The PDK used here is IHP SG13G2 with a modified .lib file: the timing, capacitance and power values were changed, while the .lef, .gds and wire RC files are unchanged. All results below are for the modified .lib, and differ from what the original PDK gives.

**src/rtl/store_aligner_pkg.sv**
```systemverilog
// Shared store/load path definitions: funct3 size codes, store FSM states and the byte-mask helper.
package store_aligner_pkg;

  localparam logic [2:0] F3_B = 3'b000;
  localparam logic [2:0] F3_H = 3'b001;
  localparam logic [2:0] F3_W = 3'b010;

  typedef enum logic [2:0] {
    StIdle,
    StWr0,
    StWr1,
    StDone,
    StFault
  } state_e;

  // Unsupported sizes yield an empty mask.
  function automatic logic [3:0] size_mask(input logic [2:0] f3);
    case (f3)
      F3_B:    size_mask = 4'b0001;
      F3_H:    size_mask = 4'b0011;
      F3_W:    size_mask = 4'b1111;
      default: size_mask = 4'b0000;
    endcase
  endfunction

endpackage

```
**src/rtl/store_lane_align.sv**
```systemverilog
// Combinational lane placement: shifts store data and strobes across a two-word window.
module store_lane_align
  import store_aligner_pkg::*;
(
  input  logic [31:0] data_i,
  input  logic [2:0]  funct3_i,
  input  logic [1:0]  offset_i,
  output logic [63:0] wdata_o,
  output logic [7:0]  wstrb_o,
  output logic        split_o
);

  assign wdata_o = {32'b0, data_i} << {offset_i, 3'b000};
  assign wstrb_o = {4'b0000, size_mask(funct3_i)} << offset_i;
  assign split_o = |wstrb_o[7:4];

endmodule

```
**src/rtl/store_aligner.sv**
```systemverilog
// Store aligner: byte-lane placement, word writes over valid/ready, optional split of
// word-crossing stores (STORE_MISALIGN_SPLIT_EN; without it such stores fault).
module store_aligner
  import store_aligner_pkg::*;
#(
  parameter int unsigned ADDR_W = 32
) (
  input  logic              clk,
  input  logic              rst_n,
  input  logic              st_valid_i,
  output logic              st_ready_o,
  input  logic [ADDR_W-1:0] st_addr_i,
  input  logic [31:0]       st_data_i,
  input  logic [2:0]        funct3_i,
  output logic              st_done_o,
  output logic              st_fault_o,
  output logic              mem_we_o,
  input  logic              mem_ready_i,
  output logic [ADDR_W-1:0] mem_addr_o,
  output logic [31:0]       mem_din_o,
  output logic [3:0]        mem_wstrb_o
);

  state_e            state_q;
  logic [ADDR_W-1:0] addr_q;
  logic [31:0]       data_q;
  logic [2:0]        f3_q;

  logic              in_idle;
  logic [ADDR_W-1:0] sel_addr;
  logic [31:0]       sel_data;
  logic [2:0]        sel_f3;
  logic [63:0]       wdata;
  logic [7:0]        wstrb;
  logic              split;
  logic              legal;
  logic              reject;

  assign in_idle    = (state_q == StIdle);
  assign st_ready_o = in_idle;

  // Live inputs drive beat0 at acceptance; the captured request drives beat1 later.
  assign sel_addr = in_idle ? st_addr_i : addr_q;
  assign sel_data = in_idle ? st_data_i : data_q;
  assign sel_f3   = in_idle ? funct3_i  : f3_q;

  store_lane_align u_lane_align (
    .data_i   (sel_data),
    .funct3_i (sel_f3),
    .offset_i (sel_addr[1:0]),
    .wdata_o  (wdata),
    .wstrb_o  (wstrb),
    .split_o  (split)
  );

  assign legal = (sel_f3 == F3_B) || (sel_f3 == F3_H) || (sel_f3 == F3_W);

`ifdef STORE_MISALIGN_SPLIT_EN
  assign reject = !legal;
`else
  assign reject = !legal || split || ((sel_f3 == F3_H) && (sel_addr[1:0] == 2'b01));
  logic unused_hi;
  assign unused_hi = ^wdata[63:32];
`endif

  always_ff @(posedge clk or negedge rst_n) begin
    if (!rst_n) begin
      state_q     <= StIdle;
      addr_q      <= '0;
      data_q      <= '0;
      f3_q        <= '0;
      mem_we_o    <= 1'b0;
      mem_addr_o  <= '0;
      mem_din_o   <= '0;
      mem_wstrb_o <= '0;
      st_done_o   <= 1'b0;
      st_fault_o  <= 1'b0;
    end else begin
      st_done_o  <= 1'b0;
      st_fault_o <= 1'b0;
      unique case (state_q)
        StIdle: begin
          if (st_valid_i) begin
            addr_q <= st_addr_i;
            data_q <= st_data_i;
            f3_q   <= funct3_i;
            if (reject) begin
              st_done_o  <= 1'b1;
              st_fault_o <= 1'b1;
              state_q    <= StFault;
            end else begin
              mem_addr_o  <= {st_addr_i[ADDR_W-1:2], 2'b00};
              mem_din_o   <= wdata[31:0];
              mem_wstrb_o <= wstrb[3:0];
              mem_we_o    <= 1'b1;
              state_q     <= StWr0;
            end
          end
        end
        StWr0: begin
          if (mem_ready_i) begin
`ifdef STORE_MISALIGN_SPLIT_EN
            if (split) begin
              mem_addr_o  <= mem_addr_o + ADDR_W'(4);
              mem_din_o   <= wdata[63:32];
              mem_wstrb_o <= wstrb[7:4];
              state_q     <= StWr1;
            end else begin
              mem_we_o  <= 1'b0;
              st_done_o <= 1'b1;
              state_q   <= StDone;
            end
`else
            mem_we_o  <= 1'b0;
            st_done_o <= 1'b1;
            state_q   <= StDone;
`endif
          end
        end
`ifdef STORE_MISALIGN_SPLIT_EN
        StWr1: begin
          if (mem_ready_i) begin
            mem_we_o  <= 1'b0;
            st_done_o <= 1'b1;
            state_q   <= StDone;
          end
        end
`endif
        StDone:  state_q <= StIdle;
        StFault: state_q <= StIdle;
        default: begin
          mem_we_o <= 1'b0;
          state_q  <= StIdle;
        end
      endcase
    end
  end

endmodule

```
**config.mk**
```make
export PLATFORM = ihp-sg13g2
export DESIGN_NAME = store_aligner
export DESIGN_NICKNAME = d
export VERILOG_FILES = /design/src/rtl/store_aligner_pkg.sv /design/src/rtl/store_lane_align.sv /design/src/rtl/store_aligner.sv
export SDC_FILE = /design/constraint.sdc
export NUM_CORES = 1
export LEC_CHECK = 0
export BUFFER_PORTS_ARGS = -buffer_cell sg13g2_buf_2
export CELL_PAD_IN_SITES_DETAIL_PLACEMENT = 0
export CELL_PAD_IN_SITES_GLOBAL_PLACEMENT = 1
export CORE_MARGIN = 22
export CORE_UTILIZATION = 40
export DETAILED_ROUTE_END_ITERATION = 16
export LIB_FILES = /design/modified/sg13g2_stdcell_typ_1p20V_25C.lib
export PLACE_DENSITY_LB_ADDON = 0.1
export SYNTH_ARGS = -nofsm -noshare
export SYNTH_HDL_FRONTEND = slang
export SYNTH_HIERARCHICAL = 1
export SYNTH_SLANG_ARGS = --single-unit
```
**constraint.sdc**
```tcl
create_clock -name clk -period 3.05 [get_ports clk]
set_input_delay 0.4575 -clock clk [delete_from_list [all_inputs] [get_ports clk]]
set_output_delay 0.4575 -clock clk [all_outputs]
set_load 0.01 [all_outputs]
```
**ihp-sg13g2_excerpts/config.mk**
```make
# Some lines of ihp-sg13g2/config.mk
# The design's config.mk overrides what is set with ?=.
export DONT_USE_CELLS += \
sg13g2_lgcp_1 \
sg13g2_sighold \
sg13g2_slgcp_1 \
sg13g2_dfrbp_2
export IO_PLACER_V ?= Metal2
export IO_PLACER_H ?= Metal3
export MIN_ROUTING_LAYER    ?= Metal2
export MAX_ROUTING_LAYER    ?= Metal5
```
**ihp-sg13g2_excerpts/tech.lef**
```lef
# Some lines of ihp-sg13g2/lef/sg13g2_tech.lef
LAYER Metal2
  TYPE ROUTING ;
  DIRECTION VERTICAL ;
  PITCH 0.48 ;
  WIDTH 0.20 ;
END Metal2
LAYER Metal3
  TYPE ROUTING ;
  DIRECTION HORIZONTAL ;
  PITCH 0.42 ;
  WIDTH 0.20 ;
END Metal3
LAYER Metal4
  TYPE ROUTING ;
  DIRECTION VERTICAL ;
  PITCH 0.48 ;
  WIDTH 0.20 ;
END Metal4
LAYER Metal5
  TYPE ROUTING ;
  DIRECTION HORIZONTAL ;
  PITCH 0.42 ;
  WIDTH 0.20 ;
END Metal5
# Some lines of ihp-sg13g2/lef/sg13g2_stdcell.lef
SITE CoreSite
  CLASS CORE ;
  SIZE 0.48 BY 3.78 ;
END CoreSite
```
**ihp-sg13g2_excerpts/setRC.tcl**
```tcl
# Some lines of ihp-sg13g2/setRC.tcl
# Resistance in kohm and capacitance in pF, per um of wire. Final timing uses extracted values instead.
set_layer_rc -layer Metal2 -resistance 2.53519E-03 -capacitance 1.69121E-04
set_layer_rc -layer Metal3 -resistance 1.54329E-03 -capacitance 1.82832E-04
set_layer_rc -layer Metal4 -resistance 6.31424E-04 -capacitance 1.66454E-04
set_layer_rc -layer Metal5 -resistance 6.84051E-04 -capacitance 8.57431E-05
set_wire_rc -signal -resistance 2.07259E-03 -capacitance 1.73072E-04
set_wire_rc -clock -resistance 2.48603E-03 -capacitance 1.44812E-04
```
**ihp-sg13g2_excerpts/modified/cells.lib**
```liberty
/* Modified .lib (not the original IHP SG13G2 values) */
/* Excerpt of the modified library that the flow read. It holds, for a selection of cell families,
   the type with the most total area after synthesis (run 1). It also covers part of the worst setup
   path after layout (run 1). Delay tables are given for some arcs of that path, cut to the rows and
   columns near its slews and loads. Of an arc's conditions, only those that set its delay on the
   path are kept. Further tables are examples, with their first few index points only. Other cells,
   attributes and tables are omitted. */
/* /design/modified/sg13g2_stdcell_typ_1p20V_25C.lib (modified) */
library (sg13g2_stdcell_typ_1p20V_25C) {
  delay_model : table_lookup;
  capacitive_load_unit (1,pf);
  leakage_power_unit : "1pW";
  time_unit : "1ns";
  voltage_unit : "1V";
  nom_voltage : 1.2;
  power_lut_template (POWER_7x7ds1) {
    variable_1 : input_transition_time;
    variable_2 : total_output_net_capacitance;
  }
  lu_table_template (TIMING_DELAY_7x7ds1) {
    variable_1 : input_net_transition;
    variable_2 : total_output_net_capacitance;
  }
  power_lut_template (passive_POWER_7x1ds1) {
    variable_1 : input_transition_time;
  }
  cell (sg13g2_a21oi_1) {
    area : 9.072;
    cell_leakage_power : 59.528;
    pin (Y) {
      direction : "output";
      function : "!((A1*A2)+B1)";
      internal_power () {
        related_pin : "B1";
        rise_power (POWER_7x7ds1) {
          index_1 ("0.0186, 0.0966, 0.174");
          index_2 ("0.001, 0.0234, 0.039");
          values ( \
            "0.00160949, 0.00193062, 0.00190099", \
            "0.00156683, 0.00175201, 0.00178648", \
            "0.00167735, 0.00169707, 0.00173977" \
          );
        }
      }
    }
    pin (A1) {
      direction : "input";
      capacitance : 0.00319476;
    }
    pin (A2) {
      direction : "input";
      capacitance : 0.00323246;
    }
    pin (B1) {
      direction : "input";
      capacitance : 0.00305099;
    }
  }
  cell (sg13g2_a21oi_2) {
    area : 14.5152;
    pin (Y) {
      direction : "output";
      function : "!((A1*A2)+B1)";
      timing () {
        related_pin : "A1";
        timing_sense : negative_unate;
        timing_type : combinational;
        cell_fall (TIMING_DELAY_7x7ds1) {
          index_1 ("0.0186, 0.0966, 0.174");
          index_2 ("0.001, 0.0468");
          values ( \
            "0.0566684, 0.209798", \
            "0.100047, 0.275786", \
            "0.126645, 0.333608" \
          );
        }
      }
    }
    pin (A1) {
      direction : "input";
      capacitance : 0.00616182;
    }
    pin (A2) {
      direction : "input";
      capacitance : 0.0064451;
    }
    pin (B1) {
      direction : "input";
      capacitance : 0.00597852;
    }
  }
  cell (sg13g2_and2_1) {
    area : 9.072;
    cell_leakage_power : 74.3094;
    pin (X) {
      direction : "output";
      function : "(A*B)";
    }
    pin (A) {
      direction : "input";
      capacitance : 0.0020849;
    }
    pin (B) {
      direction : "input";
      capacitance : 0.00207962;
    }
  }
  cell (sg13g2_and4_2) {
    area : 16.3296;
    pin (X) {
      direction : "output";
      function : "(A*B*C*D)";
      timing () {
        related_pin : "C";
        timing_sense : positive_unate;
        timing_type : combinational;
        cell_rise (TIMING_DELAY_7x7ds1) {
          index_1 ("0.0186, 0.0966");
          index_2 ("0.001, 0.0468, 0.078");
          values ( \
            "0.173948, 0.278579, 0.329149", \
            "0.204689, 0.310091, 0.36091" \
          );
        }
      }
    }
    pin (A) {
      direction : "input";
      capacitance : 0.00194641;
    }
    pin (B) {
      direction : "input";
      capacitance : 0.00204392;
    }
    pin (C) {
      direction : "input";
      capacitance : 0.00204212;
    }
    pin (D) {
      direction : "input";
      capacitance : 0.00204762;
    }
  }
  cell (sg13g2_buf_16) {
    area : 45.36;
    pin (X) {
      direction : "output";
      function : "A";
      timing () {
        related_pin : "A";
        timing_sense : positive_unate;
        timing_type : combinational;
        cell_rise (TIMING_DELAY_7x7ds1) {
          index_1 ("0.0186, 0.0966, 0.174");
          index_2 ("0.001, 0.3744");
          values ( \
            "0.0968274, 0.2248", \
            "0.161945, 0.291982", \
            "0.204185, 0.33771" \
          );
        }
      }
    }
    pin (A) {
      direction : "input";
      capacitance : 0.0160269;
    }
  }
  cell (sg13g2_buf_8) {
    area : 23.5872;
    cell_leakage_power : 256.295;
    pin (X) {
      direction : "output";
      function : "A";
    }
    pin (A) {
      direction : "input";
      capacitance : 0.00805183;
    }
  }
  cell (sg13g2_dfrbpq_1) {
    area : 48.9888;
    cell_leakage_power : 188.891;
    pin (Q) {
      direction : "output";
      function : "IQ";
      timing () {
        related_pin : "CLK";
        timing_sense : non_unate;
        timing_type : rising_edge;
        cell_fall (TIMING_DELAY_7x7ds1) {
          index_1 ("0.0186, 0.0966");
          index_2 ("0.001, 0.0234");
          values ( \
            "0.23297, 0.315768", \
            "0.28976, 0.372748" \
          );
        }
      }
    }
    pin (CLK) {
      direction : "input";
      capacitance : 0.00290816;
      internal_power () {
        rise_power (passive_POWER_7x1ds1) {
          index_1 ("0.0186, 0.0966, 0.174");
          values ( \
            "0.00673855, 0.0065029, 0.00651901" \
          );
        }
      }
    }
    pin (D) {
      direction : "input";
      capacitance : 0.0014906;
    }
    pin (RESET_B) {
      direction : "input";
      capacitance : 0.00534099;
    }
    ff (IQ,IQN) {
      clear : "RESET_B'";
      clocked_on : "CLK";
      next_state : "D";
    }
  }
  cell (sg13g2_inv_1) {
    area : 5.4432;
    cell_leakage_power : 25.8313;
    pin (Y) {
      direction : "output";
      function : "!(A)";
      timing () {
        related_pin : "A";
        timing_sense : negative_unate;
        timing_type : combinational;
        cell_rise (TIMING_DELAY_7x7ds1) {
          index_1 ("0.0186, 0.0966");
          index_2 ("0.001, 0.0234");
          values ( \
            "0.0263228, 0.108668", \
            "0.0509868, 0.163045" \
          );
        }
      }
    }
    pin (A) {
      direction : "input";
      capacitance : 0.00260938;
    }
  }
  cell (sg13g2_mux2_1) {
    area : 18.144;
    cell_leakage_power : 118.243;
    pin (X) {
      direction : "output";
      function : "(!S*A0)+(S*A1)";
      timing () {
        related_pin : "S";
        timing_sense : negative_unate;
        timing_type : combinational;
        when : "(A0 * !A1)";
        cell_fall (TIMING_DELAY_7x7ds1) {
          index_1 ("0.0186, 0.0966, 0.174");
          index_2 ("0.001, 0.0234");
          values ( \
            "0.20791, 0.307026", \
            "0.257988, 0.356995", \
            "0.289899, 0.38873" \
          );
        }
      }
      internal_power () {
        related_pin : "S";
        rise_power (POWER_7x7ds1) {
          index_1 ("0.0186, 0.0966");
          index_2 ("0.001, 0.0234, 0.039");
          values ( \
            "0.00580913, 0.00605272, 0.00607032", \
            "0.00575068, 0.00598191, 0.00601928" \
          );
        }
      }
    }
    pin (A0) {
      direction : "input";
      capacitance : 0.00286397;
    }
    pin (A1) {
      direction : "input";
      capacitance : 0.00297115;
    }
    pin (S) {
      direction : "input";
      capacitance : 0.00520182;
    }
  }
  cell (sg13g2_nand2_1) {
    area : 7.2576;
    cell_leakage_power : 32.4982;
    pin (Y) {
      direction : "output";
      function : "!(A*B)";
      timing () {
        related_pin : "A";
        timing_sense : negative_unate;
        timing_type : combinational;
        cell_rise (TIMING_DELAY_7x7ds1) {
          index_1 ("0.0186, 0.0966");
          index_2 ("0.001, 0.0234");
          values ( \
            "0.0274888, 0.105101", \
            "0.0528838, 0.156711" \
          );
        }
      }
    }
    pin (A) {
      direction : "input";
      capacitance : 0.00308795;
    }
    pin (B) {
      direction : "input";
      capacitance : 0.00318659;
    }
  }
  cell (sg13g2_nor2_1) {
    area : 7.2576;
    cell_leakage_power : 52.2418;
    pin (Y) {
      direction : "output";
      function : "!(A+B)";
    }
    pin (A) {
      direction : "input";
      capacitance : 0.00316231;
    }
    pin (B) {
      direction : "input";
      capacitance : 0.00303582;
    }
  }
  cell (sg13g2_nor2_2) {
    area : 10.8864;
    pin (Y) {
      direction : "output";
      function : "!(A+B)";
      timing () {
        related_pin : "B";
        timing_sense : negative_unate;
        timing_type : combinational;
        cell_rise (TIMING_DELAY_7x7ds1) {
          index_1 ("0.0186, 0.0966");
          index_2 ("0.001, 0.0234, 0.039");
          values ( \
            "0.0524929, 0.167846, 0.245008", \
            "0.0871785, 0.225179, 0.304073" \
          );
        }
      }
    }
    pin (A) {
      direction : "input";
      capacitance : 0.00603545;
    }
    pin (B) {
      direction : "input";
      capacitance : 0.00582849;
    }
  }
  cell (sg13g2_o21ai_1) {
    area : 9.072;
    cell_leakage_power : 51.9224;
    pin (Y) {
      direction : "output";
      function : "!((A1+A2)*B1)";
      timing () {
        related_pin : "A1";
        timing_sense : negative_unate;
        timing_type : combinational;
        cell_rise (TIMING_DELAY_7x7ds1) {
          index_1 ("0.0186, 0.0966");
          index_2 ("0.001, 0.0234, 0.039");
          values ( \
            "0.0728572, 0.243753, 0.360773", \
            "0.10393, 0.279075, 0.396402" \
          );
        }
      }
    }
    pin (A1) {
      direction : "input";
      capacitance : 0.00316926;
    }
    pin (A2) {
      direction : "input";
      capacitance : 0.00314016;
    }
    pin (B1) {
      direction : "input";
      capacitance : 0.00301705;
    }
  }
  cell (sg13g2_or3_1) {
    area : 12.7008;
    cell_leakage_power : 47.55;
    pin (X) {
      direction : "output";
      function : "(A+B+C)";
      timing () {
        related_pin : "C";
        timing_sense : positive_unate;
        timing_type : combinational;
        cell_rise (TIMING_DELAY_7x7ds1) {
          index_1 ("0.0186, 0.0966, 0.174");
          index_2 ("0.001, 0.0234");
          values ( \
            "0.0800871, 0.173981", \
            "0.131559, 0.226729", \
            "0.163896, 0.260748" \
          );
        }
      }
    }
    pin (A) {
      direction : "input";
      capacitance : 0.00210133;
    }
    pin (B) {
      direction : "input";
      capacitance : 0.00204738;
    }
    pin (C) {
      direction : "input";
      capacitance : 0.00194649;
    }
  }
  cell (sg13g2_tielo) {
    area : 7.2576;
    cell_leakage_power : 26.0316;
    pin (L_LO) {
      direction : "output";
      function : "0";
    }
  }
}
```
The following results are with the modified .lib, not the original.
Cells and area after synthesis (run 1), for the excerpt's cell types
{"cell": "dfrbpq_1", "count": 109, "total_area_um2": 5339.8}
{"cell": "mux2_1", "count": 142, "total_area_um2": 2576.4}
{"cell": "a21oi_1", "count": 39, "total_area_um2": 353.8}
{"cell": "and2_1", "count": 27, "total_area_um2": 244.9}
{"cell": "buf_8", "count": 8, "total_area_um2": 188.7}
{"cell": "nand2_1", "count": 25, "total_area_um2": 181.4}
{"cell": "o21ai_1", "count": 11, "total_area_um2": 99.8}
{"cell": "buf_16", "count": 2, "total_area_um2": 90.7}
{"cell": "nor2_1", "count": 11, "total_area_um2": 79.8}
{"cell": "inv_1", "count": 11, "total_area_um2": 59.9}
{"cell": "tielo", "count": 2, "total_area_um2": 14.5}
{"cell": "or3_1", "count": 1, "total_area_um2": 12.7}
{"cell": "nor2_2", "count": 1, "total_area_um2": 10.9}
{"cell": "other types (18)", "count": 80, "total_area_um2": 830.7}
{"cell": "total", "count": 469, "total_area_um2": 10084.1}

Cell delays on the worst setup path of the routed design (run 1)
Loads are pin plus wire capacitance. Wire resistance can move a delay away from a plain table lookup.
{"block": "layout_path_start", "path_type": "flip-flop to flip-flop", "launch_clk_at_ns": 0.5518}
{"cell": "dfrbpq_1", "pins": "CLK -> Q", "edge_in_out": "rise -> fall", "wire_delay_in_ns": 0.0000, "in_slew_ns": 0.0596, "fanout": 4, "output_load_pF": 0.0196, "arc_delay_ns": 0.3314, "out_arrival_ns": 0.8832}
{"cell": "nor3_2", "pins": "B -> Y", "edge_in_out": "fall -> rise", "wire_delay_in_ns": 0.0002, "in_slew_ns": 0.1023, "fanout": 5, "output_load_pF": 0.0238, "arc_delay_ns": 0.3289, "out_arrival_ns": 1.2123}
{"cell": "buf_1", "pins": "A -> X", "edge_in_out": "rise -> rise", "wire_delay_in_ns": 0.0002, "in_slew_ns": 0.3056, "fanout": 1, "output_load_pF": 0.0095, "arc_delay_ns": 0.2676, "out_arrival_ns": 1.4800}
{"cell": "mux2_1", "pins": "S -> X", "edge_in_out": "rise -> fall", "wire_delay_in_ns": 0.0002, "in_slew_ns": 0.0950, "fanout": 2, "output_load_pF": 0.0080, "arc_delay_ns": 0.2878, "out_arrival_ns": 1.7680}
{"cell": "inv_1", "pins": "A -> Y", "edge_in_out": "fall -> rise", "wire_delay_in_ns": 0.0001, "in_slew_ns": 0.0722, "fanout": 3, "output_load_pF": 0.0132, "arc_delay_ns": 0.0990, "out_arrival_ns": 1.8671}
{"cell": "or3_1", "pins": "C -> X", "edge_in_out": "rise -> rise", "wire_delay_in_ns": 0.0001, "in_slew_ns": 0.0880, "fanout": 1, "output_load_pF": 0.0067, "arc_delay_ns": 0.1500, "out_arrival_ns": 2.0172}
{"cell": "a21oi_2", "pins": "A1 -> Y", "edge_in_out": "rise -> fall", "wire_delay_in_ns": 0.0000, "in_slew_ns": 0.0565, "fanout": 1, "output_load_pF": 0.0067, "arc_delay_ns": 0.0980, "out_arrival_ns": 2.1153}
{"cell": "nor2_2", "pins": "B -> Y", "edge_in_out": "fall -> rise", "wire_delay_in_ns": 0.0001, "in_slew_ns": 0.0736, "fanout": 2, "output_load_pF": 0.0053, "arc_delay_ns": 0.1023, "out_arrival_ns": 2.2177}
{"cell": "and4_2", "pins": "C -> X", "edge_in_out": "rise -> rise", "wire_delay_in_ns": 0.0000, "in_slew_ns": 0.0826, "fanout": 5, "output_load_pF": 0.0659, "arc_delay_ns": 0.3342, "out_arrival_ns": 2.5520}
{"cell": "buf_16", "pins": "A -> X", "edge_in_out": "rise -> rise", "wire_delay_in_ns": 0.0016, "in_slew_ns": 0.1703, "fanout": 7, "output_load_pF": 0.0404, "arc_delay_ns": 0.2161, "out_arrival_ns": 2.7696}
{"cell": "buf_1", "pins": "A -> X", "edge_in_out": "rise -> rise", "wire_delay_in_ns": 0.0003, "in_slew_ns": 0.0533, "fanout": 2, "output_load_pF": 0.0141, "arc_delay_ns": 0.1782, "out_arrival_ns": 2.9481}
{"cell": "mux2_1", "pins": "S -> X", "edge_in_out": "rise -> fall", "wire_delay_in_ns": 0.0002, "in_slew_ns": 0.1141, "fanout": 1, "output_load_pF": 0.0028, "arc_delay_ns": 0.2732, "out_arrival_ns": 3.2215}
{"block": "layout_capture", "arrival_time_ns": 3.2216, "required_time_ns": 3.4324, "path_slack_ns": 0.2108}

The following results are with the modified .lib, not the original.
==> run_results.csv, run 1 <==
group,metric,value,unit
outcome,status,"finished, violations left",
timing,rsz0062_at_grt,"false",
synth,syn_avg_cell_area,23.5,um^2
route,drc_errors,0,
route,wl_per_cell,33.2,um
route,via_per_inst,5.86,
global_route,grt_pass1_wl,30100,um
job,drv_cap,0,
placement,io_buffers,140,
power_and_ir_drop,switching_power,1.64,mW
clock_network,clock_latency,550,ps
power_and_ir_drop,power,5.17,mW
route,first_iter_violations,134,
worst_setup_path,crit_fanout,7,
clock_network,path_clk_slew,60,ps
layout,area_growth,25.3,%
clock_network,clock_path_buffers,2,
layout,diodes,0,
worst_setup_path,cp-startpoint,"state_q[1]",
clock_network,cts_tree,"built",
worst_setup_path,end_kind,"register",
power_and_ir_drop,clockPowerShare,24.7,%
worst_setup_path,rrSetupSlack,210,ps
layout,drive_above_1_share,30.8,%
floorplanning,initial_core_util,40.9,%
floorplanning,die_x,199,um
worst_setup_path,r2r_start,"state_q[1]",
floorplanning,die-area,39500,um^2
global_route,grt_usage,6.97,%
synth,syn-cell-area,9570,um^2
timing,setup_violations,0,
power_and_ir_drop,p_int,3.53,mW
power_and_ir_drop,seqPwrFrac,37.7,%
global_route,grt_max_degree,17,
timing,slew_viol_final,0,
global_route,antenna_found_initial,0,
floorplanning,die_y,199,um
floorplanning,core,23400,um^2
worst_setup_path,required,3430,ps
power_and_ir_drop,switching_share,31.7,%
power_and_ir_drop,comb_power_share,37.6,%
clock_network,clock_sinks,109,
floorplanning,core.rowCount,40,
clock_network,hold_buffers,0,
hold_path,hold_class,"in2reg",
outcome,violations,"max-fanout violations",
timing,relSlewSlack,81.6,%
worst_setup_path,reg2reg_depth,11,
layout,post-route-util,51.3,%
clock_network,htreeDepth,4,
route,ant_nets,0,
timing,fin_crit_sh,93.1,%
timing,holdWs,170,ps
floorplanning,ios,143,
layout,nets,681,
worst_setup_path,arrival,3220,ps
worst_setup_path,crit_path_end,"mem_wstrb_o[2]",
timing,finalSetupTns,0,ps
route,wl,20700,um
timing,fmax,352,MHz
power_and_ir_drop,power_density,432,nW/um^2
clock_network,root_buffer,"buf_8",
timing,layout_min_cycle_time,2840,ps
placement,hpwl,16800,um
global_route,grt_pass1_vias,4038,
worst_setup_path,critPathLaunchType,"register",
placement,place_congestion,0.540,
route,via_count,3652,
route,first_pass_iters,4,
worst_setup_path,r2r_end,"mem_wstrb_o[2]",
timing,tightest_slew,461,ps
timing,hold_viol,0,
synth,ys_warn_count,4,
synth,synthCells,407,
floorplanning,nWellTaps,0,
worst_setup_path,worstSetupPathType,"reg2reg",
clock_network,numCtsBuffers,17,
power_and_ir_drop,p_leak,351,nW
timing,finalClockSkew,10.7,ps
timing,drv_fanout,1,
global_route,grt-ovfl-total,0,
power_and_ir_drop,vdd_drop_max,11.2,mV
==> power groups by stage <==
stage	clock (mW)	combinational (mW)	sequential [mW]
after floorplan	0	1.26	2.00
after global placement	0	1.92	1.98
after detailed placement	0	1.92	1.98
after CTS	1.30	1.94	1.97
after global routing	1.36	2.15	2.01
final	1.28	1.94	1.95
==> per-stage QoR <==
step / cell area, um^2 / setup WS, ps / std cells
after global placement: 11000 / 159 / 579
final: 12000 / 211 / 623
after floorplan: 9720 / 7.94 / 408
after detailed placement: 11000 / 63.4 / 579
after CTS: 11800 / 49.7 / 611
after global routing: 12000 / 4.99 / 623
==> cell usage in the layout, fill, tap and decap left out, types with 2 or more instances in the layout <==
cell and count:
tielo 2, dfrbpq_1 108, mux2_1 142, buf_16 18, nor2_2 2, nor3_1 5, o21ai_1 11, buf_1 66
inv_1 6, nand2_1 17, nor2_1 10, and2_1 18, mux2_2 6, buf_2 150, buf_4 2, a21oi_1 30
a21o_1 2, buf_8 8, nand2b_1 8
==> state kept, by name (all words and copies together), names as in the netlist <==
register and count:
addr_q 2, st_done_o 1, state_q 3, data_q 32
st_fault_o 1, mem_we_o 1, mem_addr_o 30, f3_q 3
mem_wstrb_o 4, mem_din_o 32
==> how the worst min path moves through the flow <==
| stage | startpoint | to | slack [ps] | cells after the start |
|---|---|---|---|---|
| 3_5_place_dp | state_q[0] | state_q[1] | 450 | 1 |
| 3_3_place_gp | mem_we_o | mem_we_o | 440 | 2 |
| 4_1_cts | mem_ready_i | state_q[1] | 150 | 2 |
| 5_1_grt | mem_ready_i | state_q[1] | 130 | 2 |
| 6_report | mem_ready_i | state_q[1] | 170 | 2 |
| 2_1_floorplan | state_q[0] | state_q[1] | 420 | 1 |
==> metal layers <==
layer   part of all wire (%)  global-route usage [%]  wire (um)
Metal5                     0                       0          0
Metal3                    48                    11.9       9860
Metal2                    52                    16.5      10700
Metal4                  0.49                       0        102
==> area by class of cell <==
cell class                 instances  area [um^2]
multi-input combinational        261         3720
clock buffer                      29          836
clock inverter                     3         16.3
timing repair buffer             215         2040
fill                            1310        11400
sequential                       109         5340
tie                                2         14.5
inverter                           4         23.6
==> critical path, stage by stage, from the launching register on <==
cell	delay [ps]
dfrbpq_1	330
nor3_2	330
buf_1	270
mux2_1	290
inv_1	100
or3_1	150
a21oi_2	100
nor2_2	100
and4_2	330
buf_16	220
buf_1	180
mux2_1	270
==> what timing repair did <==
item	CTS	global route
gates resized for setup	0	13
setup buffers	0	12
endpoints found under the setup margin	0	55
Power figures use the tool's default switching activity.
==> inputs of run 2 (changes only) <==
--- a/config.mk
+++ b/config.mk
@@ -9,11 +9,10 @@
 export CELL_PAD_IN_SITES_DETAIL_PLACEMENT = 0
 export CELL_PAD_IN_SITES_GLOBAL_PLACEMENT = 1
 export CORE_MARGIN = 22
-export CORE_UTILIZATION = 40
+export CORE_UTILIZATION = 39
 export DETAILED_ROUTE_END_ITERATION = 16
 export LIB_FILES = /design/modified/sg13g2_stdcell_typ_1p20V_25C.lib
 export PLACE_DENSITY_LB_ADDON = 0.1
 export SYNTH_ARGS = -nofsm -noshare
 export SYNTH_HDL_FRONTEND = slang
-export SYNTH_HIERARCHICAL = 1
 export SYNTH_SLANG_ARGS = --single-unit
The following results are with the modified .lib, not the original.
==> run 2 against run 1 <==
The flow still finishes with violations (max-fanout violations). Utilization is 1.3 points lower. Cell area decreased by 8.0%. Critical path depth down 4. Global-route usage shrank 0.11 points. Critical path type unchanged. Largest cell class unchanged.
==> run_results.csv, run 2 <==
group,metric,value,unit
placement,place_congestion,0.527,
synth,synth_most_common_cell,"mux2_1",
layout,largest_registers,"mem_din_o (32), mem_addr_o (30), data_q (24)",
clock_network,hold_buffers,0,
clock_network,htreeDepth,4,
timing,fin_crit_sh,87.7,%
route,first_iter_violations,92,
timing,fmax,374,MHz
placement,dpl.cell_count,559,
clock_network,cts_setup_buffers,0,
layout,nets,649,
route,first_pass_iters,4,
clock_network,clock_sinks,101,
route,drc_errors,0,
route,via_count,3384,
synth,ys.flop_type,"dfrbpq_1",
route,wl,18900,um
layout,drive_above_1_share,28.4,%
layout,stdcell_count,587,
clock_network,cts_resized,0,
outcome,status,"finished, violations left",
global_route,antenna_found_initial,0,
outcome,violations,"max-fanout violations",
global_route,grt_max_degree,17,
floorplanning,ios,143,
timing,finalSetupTns,0,ps
synth,yosysUniqueCellTypes,25,
timing,relSlewSlack,82.7,%
timing,setup_violations,0,
job,drv_cap,0,
hold_path,hold_class,"in2reg",
worst_setup_path,cpMostUsedCell,"mux2_1",
timing,hold_viol,0,
layout,layout_common_cells,"145 x buf_2, 129 x mux2_1, 101 x dfrbpq_1",
layout,diodes,0,
power_and_ir_drop,p_leak,340,nW
synth,synth.top_cells.by_count,"129 x mux2_1, 101 x dfrbpq_1, 39 x nor2_1",
floorplanning,die_y,194,um
floorplanning,die_x,194,um
power_and_ir_drop,power_density,404,nW/um^2
global_route,grt_pass1_wl,28000,um
route,via_per_inst,5.76,
worst_setup_path,arrival,3040,ps
synth,synth_area_leaders,"dfrbpq_1 56%, mux2_1 27%, nor2_1 3.2%, a21oi_1 2.6%, buf_1 1.5%",
synth,ys_seq_area_share,56.2,%
worst_setup_path,crit_fanout,7,
power_and_ir_drop,power,4.45,mW
layout,layout_commonest_cell,"buf_2",
clock_network,numCtsBuffers,17,
timing,slew_viol_final,0,
placement,hpwl,15300,um
clock_network,root_buffer,"buf_8",
floorplanning,nWellTaps,0,
synth,ys_warn_count,1,
timing,tightest_slew,433,ps
synth,yosysTopAreaCell,"dfrbpq_1",
worst_setup_path,cpPeakStageDelay,490,ps
worst_setup_path,crit_chain,"or3_1, buf_1, mux2_1, nor2b_1, buf_2, a21o_1, mux2_1",
timing,finalClockSkew,5.97,ps
timing,drv_fanout,1,
worst_setup_path,critPathLaunchType,"register",
floorplanning,die-area,37700,um^2
layout,area_growth,25.3,%
global_route,grt_usage,6.86,%
floorplanning,core.rowCount,39,
synth,syn-cell-area,8800,um^2
synth,synthCells,395,
synth,syn_avg_cell_area,22.3,um^2
worst_setup_path,required,3420,ps
route,wl_per_cell,32.2,um
layout,largest_register_ff_count,32,
clock_network,cts_tree,"built",
floorplanning,initial_core_util,39.9,%
power_and_ir_drop,vdd_drop_max,2.78,mV
route,ant_nets,0,
clock_network,path_clk_slew,60,ps
clock_network,clock_path_buffers,2,
placement,io_buffers,140,
layout,n_fill_cell,1234,
timing,rsz0062_at_grt,"false",
floorplanning,core,22100,um^2
synth,synth_top_area_share,56.2,%
timing,layout_min_cycle_time,2670,ps
worst_setup_path,slowest_stage,"nor2b_1",
worst_setup_path,worstSetupPathType,"reg2reg",
global_route,grt-ovfl-total,0,
global_route,grt_pass1_vias,3809,
worst_setup_path,end_kind,"register",
synth,synth-seq-cells,101,
clock_network,clock_latency,550,ps
layout,regMostFlops,"mem_din_o",
[run 2: kinds of logic (layout without fill, tap and decap cells)]
group	Yosys count	after routing	synth area share, %
multiplexers	129	129	26.6
flip-flops	101	101	56.2
AND/OR/NAND/NOR	87	87	8.31
AO/OA/AOI/OAI	41	41	4.80
buffers and inverters	36	227	4.02
other	1	2	0.0824
[run 2: final cells by class]
type	count	area, um^2	share of cell area (%)
multi-input combinational	257	3490	31.7
inverter	5	27.2	0.247
clock inverter	11	59.9	0.543
tie	2	14.5	0.132
clock buffer	17	749	6.79
sequential	101	4950	44.9
timing repair buffer	194	1740	15.7
[run 2: path summary, 6_finish.rpt]
path	start	endpoint	slack, ps	cells after the start
max in group asynchronous	rst_n	mem_addr_o[26]	1600	3
min in group asynchronous	rst_n	mem_din_o[12]	590	2
worst min-delay path	mem_ready_i	state_q[1]	160	2
worst min register to register	mem_wstrb_o[0]	mem_wstrb_o[0]	460	2
worst max-delay path	state_q[0]	mem_din_o[21]	380	7
worst max register to register	state_q[0]	mem_din_o[21]	380	7
[run 2: per-layer routing]
layer | up-vias | share of wire [%] | routed length [um] | global-route usage, %
Metal2 | 1520 | 53 | 9950 | 16.6
Metal3 | 23 | 47 | 8850 | 11.4
Metal5 | - | 0 | 0 | 0
Metal1 | 1841 | - | - | -
Metal4 | 0 | 0.41 | 77 | 0
[run 2: power breakdown]
| group | switching [mW] | total, mW | internal [mW] |
|---|---|---|---|
| clock network | 0.394 | 1.22 | 0.821 |
| registers | 0.214 | 1.82 | 1.61 |
| logic | 0.719 | 1.42 | 0.697 |
[run 2: per-stage QoR]
step | util (%) | area [um^2] | worst slack [ps] | hold WS, ps
after floorplan | - | 8810 | 795 | 422
after global placement | 46.3 | 10200 | 358 | 421
after detailed placement | 46.3 | 10200 | 286 | 427
after CTS | 50.0 | 11000 | 337 | 139
after global routing | 50.0 | 11000 | 147 | 134
final | 50.0 | 11000 | 376 | 165
[run 2: worst max-delay path, delay by kind of cell (launching register included)]
family	cells	cell delay [ps]
muxes	2	520
buffers and inverters	2	640
DFF	1	330
and+or+nand+nor	2	780
AOI/OAI and AO/OA	1	230
==> inputs of run 3 (changes only) <==
--- a/config.mk
+++ b/config.mk
@@ -5,11 +5,12 @@
 export SDC_FILE = /design/constraint.sdc
 export NUM_CORES = 1
 export LEC_CHECK = 0
+export ABC_AREA = 1
 export BUFFER_PORTS_ARGS = -buffer_cell sg13g2_buf_2
 export CELL_PAD_IN_SITES_DETAIL_PLACEMENT = 0
 export CELL_PAD_IN_SITES_GLOBAL_PLACEMENT = 1
 export CORE_MARGIN = 22
-export CORE_UTILIZATION = 39
+export CORE_UTILIZATION = 38
 export DETAILED_ROUTE_END_ITERATION = 16
 export LIB_FILES = /design/modified/sg13g2_stdcell_typ_1p20V_25C.lib
 export PLACE_DENSITY_LB_ADDON = 0.1
The following results are with the modified .lib, not the original.
==> run 3 against run 2 <==
The run still ends with max-fanout violations unresolved. Area after synthesis increased by 12%. Die area increased by 12%. Register-to-register slack about the same. Clock power about the same. Worst hold slack got worse by 18 ps. Non-clock buffer count increased by 33. Flip-flop and latch count increased by 8. Cell area increased by 10%. Final cell count increased by 51%. Sequential power increased by 5%. Highest routed layer unchanged. Setup slack got worse by 0.74 ps. Synthesized cell count increased by 73%.
==> run_results.csv, run 3 <==
group,metric,value,unit
power_and_ir_drop,switching_power,2.15,mW
timing,drv_fanout,1,
worst_setup_path,crit_fanout,8,
worst_setup_path,crit_chain,"inv_1, nand3b_1, buf_1, buf_1, buf_2, buf_1, buf_2, nand2_1, o21ai_1, nand2_1, nand3_1, o21ai_1, nand2_1, nand2_1",
timing,relSlewSlack,80.2,%
synth,synth_xor_area_share,0,%
route,wl,22300,um
timing,hold_viol,0,
synth,yosysTopAreaCell,"dfrbpq_1",
route,first_iter_violations,163,
layout,drive_above_1_share,20.1,%
floorplanning,core,25500,um^2
floorplanning,nWellTaps,0,
timing,finalSetupTns,0,ps
floorplanning,die-area,42100,um^2
route,drc_errors,0,
layout,nets,959,
synth,yosys.area_share.simple,22.6,%
floorplanning,ios,143,
placement,pre_cts_slack,-8.64,ps
power_and_ir_drop,power_density,452,nW/um^2
layout,n_fill_cell,1587,
outcome,status,"finished, violations left",
clock_network,clock_sinks,109,
synth,synthMuxAreaShare,0,%
layout,layout_commonest_cell,"nand2_1",
global_route,grt_pass1_vias,5103,
timing,fmax,374,MHz
route,ant_nets,0,
power_and_ir_drop,vdd_drop_max,13.3,mV
layout,area_growth,23.2,%
synth,synthCells,683,
placement,place_congestion,0.541,
synth,ys_seq_area_share,54.1,%
timing,setup_violations,0,
clock_network,numCtsBuffers,17,
floorplanning,core.rowCount,42,
synth,synth-compound-area-share,13.4,%
synth,synth-seq-cells,109,
timing,rsz0062_at_grt,"false",
route,first_pass_iters,4,
power_and_ir_drop,p_int,3.35,mW
power_and_ir_drop,p_leak,392,nW
hold_path,hold_class,"in2reg",
route,via_per_inst,5.41,
clock_network,htreeDepth,4,
timing,tightest_slew,497,ps
worst_setup_path,cpMostUsedCell,"nand2_1",
placement,io_buffers,140,
global_route,grt_usage,7.13,%
synth,synth_comb_area_leader,"simple AND/OR/NAND/NOR gates",
floorplanning,die_y,205,um
placement,hpwl,18600,um
outcome,violations,"max-fanout violations",
power_and_ir_drop,seqPwrFrac,34.7,%
global_route,antenna_found_initial,0,
synth,syn_avg_cell_area,14.5,um^2
timing,fin_crit_sh,87.7,%
synth,synth_area_leaders,"dfrbpq_1 54%, nand2_1 18%, o21ai_1 13%, inv_1 5.0%, nand3_1 2.6%",
power_and_ir_drop,comb_power_share,43.1,%
worst_setup_path,worstSetupPathType,"reg2reg",
worst_setup_path,arrival,3070,ps
clock_network,cts_tree,"built",
floorplanning,die_x,205,um
synth,synth_top_area_share,54.1,%
clock_network,root_buffer,"buf_8",
route,wl_per_cell,25.1,um
clock_network,clock_latency,560,ps
synth,syn-cell-area,9870,um^2
synth,synth.top_cells.by_count,"241 x nand2_1, 146 x o21ai_1, 109 x dfrbpq_1",
worst_setup_path,cpPeakStageDelay,320,ps
global_route,grt-ovfl-total,0,
worst_setup_path,critPathLaunchType,"register",
worst_setup_path,required,3440,ps
power_and_ir_drop,clockPowerShare,22.3,%
timing,setup_ws,375,ps
layout,largest_registers,"data_q (32), mem_din_o (32), mem_addr_o (30)",
clock_network,hold_buffers,0,
worst_setup_path,end_kind,"register",
layout,diodes,0,
global_route,grt_pass1_wl,33800,um
power_and_ir_drop,switching_share,39.0,%
floorplanning,initial_core_util,38.7,%
timing,finalClockSkew,6.52,ps
layout,layout_common_cells,"241 x nand2_1, 152 x buf_2, 146 x o21ai_1",
synth,synth_most_common_cell,"nand2_1",
clock_network,path_clk_slew,60,ps
timing,layout_min_cycle_time,2670,ps
route,via_count,4811,
timing,slew_viol_final,0,
job,drv_cap,0,
synth,yosysUniqueCellTypes,17,
clock_network,clock_path_buffers,2,
global_route,grt_max_degree,17,
synth,ys_warn_count,1,
synth,ys.flop_type,"dfrbpq_1",
worst_setup_path,slowest_stage,"dfrbpq_1",
[run 3: changes by cell type after synthesis, sizes merged, moves of 8 or more]
cell    previous run  this run
dfrbpq           101       109
nor3              11         0
buf               31        42
and2              11         0
o21ai              2       146
nand2              3       244
mux2             129         0
nand2b             1        15
nor2              39         4
nand3              1        28
inv                5        92
a21oi             26         0
nor2b             10         0
a21o              10         0
[run 3: metrics by stage]
step | hold WS [ps] | instance area [um^2] | utilization, % | instances | power (mW)
finish | 147 | 12200 | 47.6 | 889 | 5.50
floorplan | 388 | 9880 | - | 684 | 3.40
global route | 105 | 12200 | 47.6 | 889 | 5.98
CTS | 118 | 12100 | 47.5 | 887 | 5.55
global placement | 403 | 11300 | 44.4 | 866 | 4.27
detailed placement | 407 | 11300 | 44.5 | 867 | 4.31
[run 3: worst max-delay path, delay by kind of cell (launching register included)]
kind            cells  cell delay [ps]
simple gates        6              470
buf+inv             6             1530
compound gates      2              180
flops               1              320
[run 3: cell families after synthesis]
group | after synthesis
flops | 109
other cells | 1
buf+inv | 134
compound gates | 146
simple gates | 293
[run 3: power groups by stage]
stage                     logic (mW)  clock network, mW  registers, mW
after floorplan                 1.43                  0           1.97
after global placement          2.35                  0           1.92
after detailed placement        2.37                  0           1.94
after CTS                       2.39               1.25           1.92
after global routing            2.72               1.30           1.96
final                           2.37               1.22           1.91
[run 3: final cells by class]
type	instances	area, um^2	share of cell area (%)
flip-flops and latches	109	5340	43.9
multi-input cells	439	3560	29.2
repair buffers	227	1970	16.2
clock buffers	17	749	6.16
inverters	92	512	4.21
clock inverters	3	16.3	0.134
tie cells	2	14.5	0.119
[run 3: what timing repair did]
action | 4_1_cts | 5_1_grt
pin swaps | 0 | 1
gates resized for setup | 2 | 9
endpoints found under the setup margin | 7 | 50
setup buffers | 0 | 2
endpoints found under the hold margin | 0 | 0
[run 3: routing by layer]
metal	wire [um]	global-route usage (%)	vias up
Metal1	-	-	2629
Metal2	11000	16.0	2156
Metal3	11200	12.8	26
Metal4	107	0	0
Metal5	0	0	-
[run 3: final timing paths]
| check | endpoint | slack (ps) | cells after the start | start |
|---|---|---|---|---|
| max | mem_din_o[29] | 380 | 14 | state_q[1] |
| min | mem_addr_o[5] | 150 | 3 | st_addr_i[5] |
| max reg2reg | mem_din_o[29] | 380 | 14 | state_q[1] |
| min reg2reg | mem_din_o[8] | 430 | 2 | mem_din_o[8] |
| max in group asynchronous | mem_addr_o[25] | 1710 | 3 | rst_n |
| min in group asynchronous | addr_q[0] | 280 | 1 | rst_n |
